The PDK used here is ASAP7 with modified .lib files: the timing, capacitance and power values were changed, while the .lef, .gds and wire RC files are unchanged. All results below are for the modified .lib, and differ from what the original PDK gives.

--- config.mk ---
export PLATFORM = asap7
export DESIGN_NAME = right_shift_seq_32bit
export DESIGN_NICKNAME = d
export VERILOG_FILES = /design/src/rtl/right_shift_seq_32bit.sv
export SDC_FILE = /design/constraint.sdc
export NUM_CORES = 1
export LEC_CHECK = 0
export ABC_AREA = 1
export BUFFER_PORTS_ARGS = -buffer_cell BUFx2_ASAP7_75t_R
export CAP_MARGIN = 20
export CORE_ASPECT_RATIO = 0.9
export CORE_MARGIN = 1.2
export CORE_UTILIZATION = 50
export CORNER = TC
export CTS_CLUSTER_SIZE = 12
export DETAILED_ROUTE_END_ITERATION = 8
export PLACE_DENSITY = 0.79
export SETUP_SLACK_MARGIN = 2.0
export SLEW_MARGIN = 20
export SYNTH_ARGS = -nofsm -noshare
export SYNTH_HDL_FRONTEND = slang
export SYNTH_SLANG_ARGS = --single-unit
export TC_NLDM_LIB_FILES = /design/modified/asap7sc7p5t_AO_RVT_TT_nldm_211120.lib /design/modified/asap7sc7p5t_INVBUF_RVT_TT_nldm_220122.lib /design/modified/asap7sc7p5t_OA_RVT_TT_nldm_211120.lib /design/modified/asap7sc7p5t_SIMPLE_RVT_TT_nldm_211120.lib /design/modified/asap7sc7p5t_SEQ_RVT_TT_nldm_220123.lib
--- constraint.sdc ---
# times in ps, capacitances in fF
create_clock -name clk -period 312 [get_ports clk]
set_input_delay 31.2 -clock clk [delete_from_list [all_inputs] [get_ports clk]]
set_output_delay 31.2 -clock clk [all_outputs]
set_load 1 [all_outputs]
--- src/rtl/right_shift_seq_32bit.sv ---
// Iterative right shifter: moves one bit position per clock, logical or arithmetic fill.
// Valid/ready on both sides. Only one operation is in flight at a time.

module rsh_lane (
   input  logic clk,
   input  logic rst,
   input  logic load,
   input  logic shift,
   input  logic ld_bit,
   input  logic sh_bit,
   output logic q
);
   always_ff @(posedge clk) begin
      if (rst)        q <= 1'b0;
      else if (load)  q <= ld_bit;
      else if (shift) q <= sh_bit;
   end
endmodule

module right_shift_seq_32bit #(
   parameter int WIDTH   = 32,
   parameter int SHAMT_W = 5
) (
   input  logic               clk,
   input  logic               rst,
   input  logic               in_valid,
   output logic               in_ready,
   input  logic [WIDTH-1:0]   a,
   input  logic [SHAMT_W-1:0] b,
   input  logic               arith,
   output logic               out_valid,
   input  logic               out_ready,
   output logic [WIDTH-1:0]   out
);
   typedef enum logic [1:0] {IDLE = 2'd0, SHIFT = 2'd1, DONE = 2'd2} state_t;

   state_t             state, state_nx;
   logic [WIDTH-1:0]   data;
   logic [SHAMT_W-1:0] count;
   logic               fill;
   logic               load, shift;

   always_ff @(posedge clk) begin
      if (rst) state <= IDLE;
      else     state <= state_nx;
   end

   always_ff @(posedge clk) begin
      if (rst) begin
         count <= '0;
         fill  <= 1'b0;
      end else if (load) begin
         count <= b;
         fill  <= arith & a[WIDTH-1];
      end else if (shift) begin
         count <= count - SHAMT_W'(1);
      end
   end

   // Handshake outputs come from state alone so no input-to-output comb path exists.
   always_comb begin
      state_nx  = state;
      load      = 1'b0;
      shift     = 1'b0;
      in_ready  = 1'b0;
      out_valid = 1'b0;
      case (state)
         IDLE: begin
            in_ready = 1'b1;
            if (in_valid) begin
               load     = 1'b1;
               state_nx = (b == '0) ? DONE : SHIFT;
            end
         end
         SHIFT: begin
            shift = 1'b1;
            if (count == SHAMT_W'(1)) state_nx = DONE;
         end
         DONE: begin
            out_valid = 1'b1;
            if (out_ready) state_nx = IDLE;
         end
         default: state_nx = IDLE;
      endcase
   end

   // Bit-slice lanes; the top lane takes the fill bit, others take their upper neighbour.
   for (genvar i = 0; i < WIDTH; i++) begin : g_lane
      logic sh_in;
      if (i == WIDTH-1) begin : g_top
         assign sh_in = fill;
      end else begin : g_mid
         assign sh_in = data[i+1];
      end
      rsh_lane u_lane (
         .clk    (clk),
         .rst    (rst),
         .load   (load),
         .shift  (shift),
         .ld_bit (a[i]),
         .sh_bit (sh_in),
         .q      (data[i])
      );
   end

   assign out = data;

endmodule

--- asap7_excerpts/config.mk ---
# Excerpt of asap7/config.mk
# A value set with ?= is a default, which the design's own settings replace.
export DONT_USE_CELLS          = *x1p*_ASAP7* *xp*_ASAP7*
export DONT_USE_CELLS          += SDF* ICG*
export IO_PLACER_H             ?= M4
export IO_PLACER_V             ?= M5
export PLACE_DENSITY ?= 0.60
export MIN_ROUTING_LAYER       ?= M2
export MIN_CLK_ROUTING_LAYER   ?= M4
export MAX_ROUTING_LAYER       ?= M7
--- asap7_excerpts/tech.lef ---
# Excerpt of asap7/lef/asap7_tech_1x_201209.lef
LAYER M2
  TYPE ROUTING ;
  DIRECTION HORIZONTAL ;
  WIDTH 0.018 ;
  PITCH 0.045 0.036 ;
END M2
LAYER M3
  TYPE ROUTING ;
  DIRECTION VERTICAL ;
  PITCH 0.036 ;
  WIDTH 0.018 ;
END M3
LAYER M4
  TYPE ROUTING ;
  DIRECTION HORIZONTAL ;
  PITCH 0.048 ;
  WIDTH 0.024 ;
END M4
LAYER M5
  TYPE ROUTING ;
  DIRECTION VERTICAL ;
  PITCH 0.048 ;
  WIDTH 0.024 ;
END M5
LAYER M6
  TYPE ROUTING ;
  DIRECTION HORIZONTAL ;
  PITCH 0.064 ;
  WIDTH 0.032 ;
END M6
LAYER M7
  TYPE ROUTING ;
  DIRECTION VERTICAL ;
  PITCH 0.064 ;
  WIDTH 0.032 ;
  TYPE ROUTING ;
  DIRECTION VERTICAL ;
END M7
# Excerpt of asap7/lef/asap7sc7p5t_28_R_1x_220121a.lef
SITE asap7sc7p5t
  CLASS CORE ;
  SIZE 0.054 BY 0.270 ;
END asap7sc7p5t
--- asap7_excerpts/setRC.tcl ---
# Excerpt of asap7/setRC.tcl
# Resistance in kohm and capacitance in fF, per um of wire. Final timing uses extracted values instead.
set_layer_rc -layer M2 -resistance 4.62311E-02 -capacitance 1.84542E-01
set_layer_rc -layer M3 -resistance 3.63251E-02 -capacitance 1.53955E-01
set_layer_rc -layer M4 -resistance 2.03083E-02 -capacitance 1.89434E-01
set_layer_rc -layer M5 -resistance 1.93005E-02 -capacitance 1.71593E-01
set_layer_rc -layer M6 -resistance 1.18619E-02 -capacitance 1.76146E-01
set_layer_rc -layer M7 -resistance 1.25311E-02 -capacitance 1.47030E-01
set_wire_rc -signal -resistance 3.23151E-02 -capacitance 1.73323E-01
set_wire_rc -clock -resistance 5.13971E-02 -capacitance 1.44549E-01
--- asap7_excerpts/modified/cells.lib ---
/* modified .lib (not the original values) */
/* An excerpt, not the whole library; the values are the modified ones that the flow read. It holds,
   for a selection of cell families, the type with the most instances after synthesis (run 1). It
   also covers part of the worst setup path after synthesis (run 1). Some of that path's arcs have
   their delay table, with only the index points near the path's slews and loads. Further tables are
   examples, with their first few index points only. Units and nominal conditions, the same in each
   file, are given once. Other cells, attributes and tables are omitted. */
/* /design/modified/asap7sc7p5t_AO_RVT_TT_nldm_211120.lib (modified) */
library (asap7sc7p5t_AO_RVT_TT_nldm_211120) {
  delay_model : table_lookup;
  capacitive_load_unit (1,ff);
  leakage_power_unit : "1pW";
  time_unit : "1ps";
  voltage_unit : "1V";
  nom_voltage : 0.7;
  lu_table_template (delay_template_7x7_x1) {
    variable_1 : input_net_transition;
    variable_2 : total_output_net_capacitance;
  }
  cell (AOI21x1_ASAP7_75t_R) {
    area : 0.11664;
    leakage_power () {
      value : 218.369;
    }
    pin (Y) {
      direction : output;
      function : "(!A1 * !B) + (!A2 * !B)";
      timing () {
        related_pin : "A1";
        timing_sense : negative_unate;
        timing_type : combinational;
        cell_rise (delay_template_7x7_x1) {
          index_1 ("5, 10, 20");
          index_2 ("0.36, 0.72, 1.44");
          values ( \
            "15.6256, 18.5478, 24.1627", \
            "18.0107, 20.9051, 26.5536", \
            "21.5694, 25.0538, 31.3308" \
          );
        }
      }
    }
    pin (A1) {
      direction : input;
      capacitance : 1.43515;
    }
    pin (A2) {
      direction : input;
      capacitance : 1.24264;
    }
    pin (B) {
      direction : input;
      capacitance : 1.46334;
    }
  }
}
/* /design/modified/asap7sc7p5t_INVBUF_RVT_TT_nldm_220122.lib (modified) */
library (asap7sc7p5t_INVBUF_RVT_TT_nldm_211120) {
  lu_table_template (delay_template_7x7_x1) {
    variable_1 : input_net_transition;
    variable_2 : total_output_net_capacitance;
  }
  cell (BUFx2_ASAP7_75t_R) {
    area : 0.0729;
    leakage_power () {
      value : 192.361;
    }
    pin (Y) {
      direction : output;
      function : "A";
    }
    pin (A) {
      direction : input;
      capacitance : 0.566336;
    }
  }
  cell (BUFx6f_ASAP7_75t_R) {
    area : 0.1458;
    pin (Y) {
      direction : output;
      function : "A";
      timing () {
        related_pin : "A";
        timing_sense : positive_unate;
        timing_type : combinational;
        cell_fall (delay_template_7x7_x1) {
          index_1 ("10, 20, 40");
          index_2 ("5.76, 11.52, 23.04");
          values ( \
            "20.933, 24.8888, 31.9464", \
            "24.6528, 28.609, 35.6498", \
            "31.0824, 35.176, 42.2746" \
          );
        }
      }
    }
    pin (A) {
      direction : input;
      capacitance : 1.27504;
    }
  }
  cell (INVx1_ASAP7_75t_R) {
    area : 0.04374;
    pin (Y) {
      direction : output;
      function : "!A";
      timing () {
        related_pin : "A";
        timing_sense : negative_unate;
        timing_type : combinational;
        cell_rise (delay_template_7x7_x1) {
          index_1 ("20, 40, 80");
          index_2 ("1.44, 2.88");
          values ( \
            "27.7889, 38.5196", \
            "37.6715, 51.3897", \
            "51.1844, 70.5081" \
          );
        }
      }
    }
    pin (A) {
      direction : input;
      capacitance : 0.526939;
    }
  }
  cell (INVx2_ASAP7_75t_R) {
    area : 0.05832;
    leakage_power () {
      value : 121.758;
    }
    pin (Y) {
      direction : output;
      function : "!A";
    }
    pin (A) {
      direction : input;
      capacitance : 1.01389;
    }
  }
}
/* /design/modified/asap7sc7p5t_OA_RVT_TT_nldm_211120.lib (modified) */
library (asap7sc7p5t_OA_RVT_TT_nldm_211120) {
  lu_table_template (delay_template_7x7_x1) {
    variable_1 : input_net_transition;
    variable_2 : total_output_net_capacitance;
  }
  cell (OA21x2_ASAP7_75t_R) {
    area : 0.10206;
    pin (Y) {
      direction : output;
      function : "(A1 * B) + (A2 * B)";
      timing () {
        related_pin : "A1";
        timing_sense : positive_unate;
        timing_type : combinational;
        cell_rise (delay_template_7x7_x1) {
          index_1 ("10, 20");
          index_2 ("1.44, 2.88");
          values ( \
            "22.5516, 26.2269", \
            "25.8528, 29.4723" \
          );
        }
      }
    }
    pin (A1) {
      direction : input;
      capacitance : 0.576871;
    }
    pin (A2) {
      direction : input;
      capacitance : 0.608287;
    }
    pin (B) {
      direction : input;
      capacitance : 0.59556;
    }
  }
  cell (OAI21x1_ASAP7_75t_R) {
    area : 0.11664;
    leakage_power () {
      value : 201.722;
    }
    pin (Y) {
      direction : output;
      function : "(!A1 * !A2) + (!B)";
      timing () {
        related_pin : "A2";
        timing_sense : negative_unate;
        timing_type : combinational;
        cell_fall (delay_template_7x7_x1) {
          index_1 ("20, 40, 80");
          index_2 ("0.72, 1.44");
          values ( \
            "11.1191, 13.4981", \
            "14.0621, 16.9359", \
            "17.9028, 21.7487" \
          );
        }
      }
    }
    pin (A1) {
      direction : input;
      capacitance : 1.1569;
    }
    pin (A2) {
      direction : input;
      capacitance : 0.990597;
    }
    pin (B) {
      direction : input;
      capacitance : 1.30072;
    }
  }
}
/* /design/modified/asap7sc7p5t_SIMPLE_RVT_TT_nldm_211120.lib (modified) */
library (asap7sc7p5t_SIMPLE_RVT_TT_nldm_211120) {
  lu_table_template (delay_template_7x7_x1) {
    variable_1 : input_net_transition;
    variable_2 : total_output_net_capacitance;
  }
  power_lut_template (power_template_7x7_x1) {
    variable_1 : input_transition_time;
    variable_2 : total_output_net_capacitance;
  }
  cell (AND3x1_ASAP7_75t_R) {
    area : 0.08748;
    leakage_power () {
      value : 106.806;
    }
    pin (Y) {
      direction : output;
      function : "(A * B * C)";
      timing () {
        related_pin : "A";
        timing_sense : positive_unate;
        timing_type : combinational;
        cell_rise (delay_template_7x7_x1) {
          index_1 ("5, 10");
          index_2 ("0.72, 1.44");
          values ( \
            "21.4651, 25.1719", \
            "22.735, 26.4881" \
          );
        }
      }
      internal_power () {
        related_pin : "C";
        rise_power (power_template_7x7_x1) {
          index_1 ("5, 10, 20");
          index_2 ("0.72, 1.44");
          values ( \
            "0.0980728, 0.102351", \
            "0.0948478, 0.0989298", \
            "0.0900932, 0.0937969" \
          );
        }
      }
    }
    pin (A) {
      direction : input;
      capacitance : 0.666423;
    }
    pin (B) {
      direction : input;
      capacitance : 0.624907;
    }
    pin (C) {
      direction : input;
      capacitance : 0.624088;
    }
  }
  cell (NAND2x2_ASAP7_75t_R) {
    area : 0.1458;
    leakage_power () {
      value : 171.523;
    }
    pin (Y) {
      direction : output;
      function : "(!A) + (!B)";
      timing () {
        related_pin : "A";
        timing_sense : negative_unate;
        timing_type : combinational;
        cell_rise (delay_template_7x7_x1) {
          index_1 ("5, 10");
          index_2 ("1.44, 2.88");
          values ( \
            "14.122, 18.2814", \
            "16.4421, 20.5448" \
          );
        }
      }
    }
    pin (A) {
      direction : input;
      capacitance : 2.36412;
    }
    pin (B) {
      direction : input;
      capacitance : 2.50861;
    }
  }
  cell (NOR2x1_ASAP7_75t_R) {
    area : 0.08748;
    leakage_power () {
      value : 80.4215;
    }
    pin (Y) {
      direction : output;
      function : "(!A * !B)";
      timing () {
        related_pin : "B";
        timing_sense : negative_unate;
        timing_type : combinational;
        cell_rise (delay_template_7x7_x1) {
          index_1 ("5, 10, 20, 40");
          index_2 ("0.72, 1.44");
          values ( \
            "9.28852, 12.6141", \
            "10.9762, 14.3842", \
            "13.874, 17.8825", \
            "17.7134, 23.0677" \
          );
        }
      }
      internal_power () {
        related_pin : "B";
        rise_power (power_template_7x7_x1) {
          index_1 ("5, 10");
          index_2 ("0.72, 1.44");
          values ( \
            "0.209835, 0.213947", \
            "0.203182, 0.20951" \
          );
        }
      }
    }
    pin (A) {
      direction : input;
      capacitance : 0.911238;
    }
    pin (B) {
      direction : input;
      capacitance : 0.925634;
    }
  }
  cell (OR2x2_ASAP7_75t_R) {
    area : 0.08748;
    leakage_power () {
      value : 273.339;
    }
    pin (Y) {
      direction : output;
      function : "(A) + (B)";
      timing () {
        related_pin : "A";
        timing_sense : positive_unate;
        timing_type : combinational;
        cell_rise (delay_template_7x7_x1) {
          index_1 ("5, 10");
          index_2 ("1.44, 2.88, 5.76");
          values ( \
            "29.1566, 34.473, 43.9836", \
            "31.9366, 37.2782, 46.7931" \
          );
        }
      }
    }
    pin (A) {
      direction : input;
      capacitance : 0.476314;
    }
    pin (B) {
      direction : input;
      capacitance : 0.489518;
    }
  }
}
/* /design/modified/asap7sc7p5t_SEQ_RVT_TT_nldm_220123.lib (modified) */
library (asap7sc7p5t_SEQ_RVT_TT_nldm_220123) {
  lu_table_template (delay_template_7x7) {
    variable_1 : input_net_transition;
    variable_2 : total_output_net_capacitance;
  }
  power_lut_template (passive_power_template_7x1) {
    variable_1 : input_transition_time;
  }
  cell (DFFHQNx1_ASAP7_75t_R) {
    area : 0.2916;
    leakage_power () {
      value : 234.332;
    }
    pin (QN) {
      direction : output;
      function : "IQN";
      timing () {
        related_pin : "CLK";
        timing_sense : non_unate;
        timing_type : rising_edge;
        cell_fall (delay_template_7x7) {
          index_1 ("5, 10");
          index_2 ("1.44, 2.88, 5.76");
          values ( \
            "80.5003, 93.7224, 113.48", \
            "83.2627, 96.4861, 116.245" \
          );
        }
      }
    }
    pin (CLK) {
      direction : input;
      capacitance : 0.427262;
      internal_power () {
        when : "(!D * !QN)";
        fall_power (passive_power_template_7x1) {
          index_1 ("5, 10, 20");
          values ( \
            "0.45907, 0.456324, 0.451605" \
          );
        }
      }
    }
    pin (D) {
      direction : input;
      capacitance : 0.50294;
    }
    ff (IQN,IQNN) {
      clocked_on : "CLK";
      next_state : "!D";
    }
  }
}
# results with the modified .lib
; ---- The excerpt's cells in the synthesized netlist (run 1)
[synth_cells_by_type]
columns = cell_type, count, area_um2
row1 = AND3x1, 72, 6.299
row2 = NOR2x1, 49, 4.287
row3 = BUFx2, 46, 3.353
row4 = DFFHQNx1, 40, 11.664
row5 = AOI21x1, 30, 3.499
row6 = INVx2, 28, 1.633
row7 = NAND2x2, 20, 2.916
row8 = INVx1, 12, 0.525
row9 = OAI21x1, 8, 0.933
row10 = OA21x2, 8, 0.816
row11 = BUFx6f, 2, 0.292
row12 = OR2x2, 1, 0.087
row13 = types not in the excerpt (9), 39, 4.097
row14 = all cells, 355, 40.401

; ---- Cell delays on the worst setup path before layout (run 1)
; OpenSTA, ideal clock, no wires.
[synth_path_start]
path_kind = flip-flop to flip-flop
launch_clk_at_ps = 0.0
[synth_path_arcs]
columns = cell_type, pins, edge_in_out, input_slew_ps, load_fF, cell_delay_ps
row1 = DFFHQNx1, CLK->QN, rise->fall, 0.0, 5.61, 109.7
row2 = INVx4, A->Y, fall->rise, 83.0, 4.51, 44.6
row3 = OAI21x1, A2->Y, rise->fall, 52.3, 1.28, 17.7
row4 = BUFx6f, A->Y, fall->fall, 19.9, 14.66, 30.5
row5 = INVx1, A->Y, fall->rise, 22.5, 1.89, 32.5
row6 = OAI21x1, B->Y, rise->fall, 40.0, 0.92, 17.0
row7 = NOR2x1, B->Y, fall->rise, 18.4, 0.57, 12.6
row8 = OA21x2, A1->Y, rise->rise, 14.5, 0.50, 21.7
[synth_capture]
arrival_time_ps = 286.2
t_required_ps = 280.7
setup_slack_ps = -5.6

# results with the modified .lib
==> run metrics, run 1 <==
DR WL M4 78 µm; maximum clock frequency 3.25 GHz; vias in the first global route 2807; Synth area leader DFFHQNx1; worst r2r path cells 8; Lkg Pwr 52.8 nW; detailed-route DRC error count 0; Setup TNS 0 ps; DP Area 44.6 µm²; GRT Residual Overflow 0; post-synth top area share 28.9%; worst hold path type in -> reg; MaxCap Viol Count 0; Final nets 452; drt pass-1 iters 4; yosys synthesis warning count 1; CP Max Fanout 4; Worst-path clk slew 42 ps; layout cell share with drive strength beyond 1 45.5%; routed wl M3 381 µm; CTS tree built; GRT Util Overall 7.40%; list of most frequent post-synthesis cells 72 x AND3x1, 49 x NOR2x1, 46 x BUFx2; Synthesized Nets 397; Die Y 10.9 µm; status finished, final reports clean; Post-Route WL 806 µm; relative max-transition margin 62.8%; first-pass GRT wire length 1270 µm; initial core utilization 51.4%; largest net degree at the start of global routing 33; Port-buffer cells 75; Final Total Pwr 0.499 mW; Via density 6.18; CTS max path bufs 2; CTS Sinks 40; GP Congestion 0.535; core footprint 78.6 µm²; final hold violation count 0; post-synthesis sequential area ratio 28.9%; root buf cell BUFx2; ANT cells 0; synthesized instance count 355; Row Count 31; Synth Flop Type DFFHQNx1; detailed-route via count 2923; # H-tree levels 2; arrival time at the worst endpoint 352 ps; remaining antenna violation count 0; fin util 60.2%; peak supply drop 3.81 mV; measured slew at the worst slew-check pin 119 ps; Tmin final 307 ps; Netlist Area Pre-Place 40.4 µm²; detailed placer's ending HPWL 592 µm; Synth Area per Inst 0.114 µm²; Synth area leaders DFFHQNx1 29%, AND3x1 16%, NOR2x1 11%; total CTS buffers 5; worst hold stages 4; Setup crit end kind flop; initial DRC count 40; asr flop ratio synth 0%; I/O pins 76; DRT M2 WL 310 µm; RSZ-0062 raised after global routing true; Crit path required time 356 ps; wire per inst 1.70 µm; area delta synth->final 17.2%; crit share post-route 98.5%; Yosys reg bits 40; WHS 1.26 ps; setup violators final 0; crit path launch type flop; final slew viol count 0; Die ar. 130 µm²; count leader, synth AND3x1; Final Skew 5.98 ps; Finished Cell Area 47.4 µm²; Cell Pwr Density 10500 nW/µm²; worst skew pair latency 58 ps; post-synth cell types 21; Die X 11.9 µm; WS Path Type reg -> reg
==> path summary, 6_finish.rpt <==
| kind | start | to | slack (ps) |
|---|---|---|---|
| setup / recovery | state[1] | count[1] | 5 |
| hold / removal | b[3] | count[3] | 1 |
| setup reg to reg | state[1] | count[1] | 5 |
| hold reg to reg | count[1] | count[1] | 94 |
==> sequential cells by signal (all words and copies together) (netlist names) <==
signal           cells
state                2
fill                 1
g_lane.u_lane.q     32
count                5
==> kinds of logic after synthesis <==
logic type | count (synthesis) | share of synthesized area (%)
simple gates | 171 | 40.2
buf+inv | 98 | 17.9
compound gates | 46 | 13.0
flops | 40 | 28.9
==> per-stage QoR <==
step / worst slack [ps] / std cells
floorplan: 10.3 / 355
global placement: 8.09 / 451
detailed placement: -0.720 / 451
CTS: -5.42 / 467
global route: -4.17 / 473
finish: 4.55 / 473
==> repair_timing <==
item | CTS | global route
pin swaps | 0 | 1
hold buffers | 2 | 0
endpoints found under the setup margin | 30 | 10
resized for setup | 2 | 11
setup buffers | 6 | 5
hold endpoints to repair | 1 | 0
cloned | 1 | 1
==> report_power, final <==
part	switching, mW	internal [mW]
Combinational	0.149	0.0934
Sequential	0.0103	0.145
Clock	0.0514	0.0498
==> cell usage in the layout (no fill, tap or decap), drive strengths merged <==
| master | n |
|---|---|
| AND3 | 72 |
| NOR2 | 49 |
| OA21 | 8 |
| INV | 44 |
| OR2 | 1 |
| BUF | 110 |
| AND2 | 11 |
| AOI21 | 30 |
| OAI21 | 8 |
| NOR3 | 1 |
| DFFHQN | 40 |
| NAND2 | 37 |
==> critical path, cell delays in order, from the launching register on <==
cell and delay (ps):
DFFHQNx2 111, BUFx3 31, BUFx3 20, INVx3 19, NOR2x2 21, BUFx6f 25, NAND2x2 15, OA21x2 28
AND3x1 23
==> layout make-up <==
class | count | area, µm²
multi-input cells | 217 | 21.7
flip-flops and latches | 40 | 11.7
fillers | 421 | 31.3
clock inverters | 1 | 0.0729
clock buffers | 7 | 0.977
inverters | 43 | 2.42
repair buffers | 103 | 8.73
well taps | 62 | 1.81
==> layer usage <==
| layer | vias to the layer above | global-route usage, % | share of wire, % |
|---|---|---|---|
| M7 | - | 0 | 0 |
| M6 | 0 | 0 | 0 |
| M5 | 0 | 2.30 | 4.5 |
| M4 | 42 | 2.41 | 9.7 |
| M3 | 172 | 14.5 | 47 |
| M2 | 1514 | 16.8 | 38 |
| M1 | 1195 | - | - |
No activity file was read; power rests on OpenSTA's default activity.
==> run 2, diff against run 1 <==
--- a/config.mk
+++ b/config.mk
@@ -10,11 +10,11 @@
 export CAP_MARGIN = 20
 export CORE_ASPECT_RATIO = 0.9
 export CORE_MARGIN = 1.2
-export CORE_UTILIZATION = 50
+export CORE_UTILIZATION = 30
 export CORNER = TC
 export CTS_CLUSTER_SIZE = 12
 export DETAILED_ROUTE_END_ITERATION = 8
-export PLACE_DENSITY = 0.79
+export MAX_ROUTING_LAYER = M5
 export SETUP_SLACK_MARGIN = 2.0
 export SLEW_MARGIN = 20
 export SYNTH_ARGS = -nofsm -noshare
# results with the modified .lib
==> run metrics, run 2 (same netlist as run 1, synthesis figures left out) <==
status finished, final reports clean; cell-internal power 0.284 mW; CP bufs+invs 5; cell family with most CP delay buffers and inverters; CP Max Fanout 4; routed wl M3 392 µm; Lkg Pwr 53.5 nW; Tmin final 300 ps; drt pass-1 iters 2; Cell Pwr Density 10200 nW/µm²; Largest register FFs 32; crit path launch type flop; Setup TNS 0 ps; CTS tree built; CTS max path bufs 2; setup violators final 0; peak supply drop 2.10 mV; commonest cells after routing, fill and taps aside 78 x BUFx2, 72 x AND3x1, 48 x NOR2x1; first-pass GRT wire length 1370 µm; Reg power frac 31.3%; biggest regs g_lane.u_lane.q x32, count x5, state x2; layout cell share with drive strength beyond 1 46.3%; Via density 5.77; Die X 14.6 µm; wire per inst 1.75 µm; detailed-route DRC error count 0; Setup crit end kind flop; measured slew at the worst slew-check pin 100 ps; Post-Route WL 873 µm; GRT Residual Overflow 0; final slew viol count 0; arrival time at the worst endpoint 345 ps; most used cell, CP BUFx3; register bank with the most flops g_lane.u_lane.q; root buf cell BUFx4; Die Y 13.4 µm; Gate power share 50.9%; Worst-path clk slew 26 ps; Crit path required time 357 ps; Die ar. 196 µm²; vias in the first global route 2809; largest net degree at the start of global routing 35; clock share of power 17.8%; core footprint 131 µm²; Final Skew 3.39 ps; remaining antenna violation count 0; ANT cells 0; MaxCap Viol Count 0; final instance count without filler cells 499; RSZ-0062 raised after global routing false; crit share post-route 96.2%; DR WL M4 64 µm; worst skew pair latency 60 ps; Final nets 460; initial core utilization 30.8%; # H-tree levels 2; Row Count 40; CTS Sinks 40; total CTS buffers 5; I/O pins 76; CP Cell Sequence BUFx3 > BUFx3 > INVx3 > NOR2x2 > INVx3 > BUFx3 > OAI21x1 > AND2x2 > NOR2x1; GP Congestion 0.548; DRT M2 WL 376 µm; worst hold path type in -> reg; GRT Util Overall 7.14%; detailed-route via count 2881; Sw Pwr 0.212 mW; final hold violation count 0; relative max-transition margin 68.7%; sw frac 42.8%; placed insts 471; maximum clock frequency 3.33 GHz; Port-buffer cells 75; Critical Path Slowest Stage Cell DFFHQNx2; most common cell after layout, fill and taps aside BUFx2; initial DRC count 50; detailed placer's ending HPWL 660 µm; WS Path Type reg -> reg; Max stage delay on crit path 105 ps; area delta synth->final 19.8%
[run 2: final cells by class]
type                    count  area [µm²]
inverters                  43        2.42
clock buffers               6       0.714
clock inverters             2       0.160
well taps                  80        2.33
multi-input cells         217        21.6
fillers                   676        82.8
repair buffers            111        9.52
flip-flops and latches     40        11.7
[run 2: what timing repair did]
| item | 4_1_cts | 5_1_grt |
|---|---|---|
| resized for setup | 3 | 4 |
| gates cloned | 1 | 1 |
| setup buffers | 5 | 12 |
| hold buffers | 2 | 0 |
| endpoints found under the setup margin | 5 | 7 |
| endpoints found under the hold margin | 1 | 0 |
| pin swaps | 0 | 1 |
[run 2: per-layer routing]
metal	part of all wire [%]	vias to the layer above	track usage [%]
M2	43	1484	12.6
M5	4.6	0	1.75
M1	-	1211	-
M7	0	-	-
M3	45	141	10.4
M4	7.3	45	2.07
M6	0	0	-
[run 2: metrics by stage]
step	total power [mW]	cell area, µm²	util [%]	hold WS (ps)	setup slack, ps
final	0.496	48.4	36.9	7.90	11.8
after global routing	0.519	48.4	36.9	5.77	1.54
after CTS	0.482	46.8	35.7	6.04	2.13
after detailed placement	0.390	45.2	34.5	70.6	6.37
after global placement	0.389	45.2	34.5	69.5	12.8
after floorplan	0.364	40.4	-	49.9	10.3
[run 2: power groups by stage]
stage               sequential, mW  combinational [mW]  clock, mW
floorplan                    0.160               0.203          0
global placement             0.160               0.229          0
detailed placement           0.161               0.229          0
CTS                          0.155               0.236     0.0907
global route                 0.156               0.267     0.0959
finish                       0.155               0.253     0.0883
[run 2: worst paths after layout]
check | start | slack [ps] | to | cells past startpoint
hold / removal | b[3] | 8 | count[3] | 4
setup / recovery | state[1] | 12 | state[1] | 9
setup reg to reg | state[1] | 12 | state[1] | 9
hold reg to reg | count[1] | 95 | count[1] | 2
[run 2: worst min-delay path, cell delays in order]
cell,delay [ps]
BUFx2,18
OAI21x1,12
NOR2x1,9
OA21x2,22
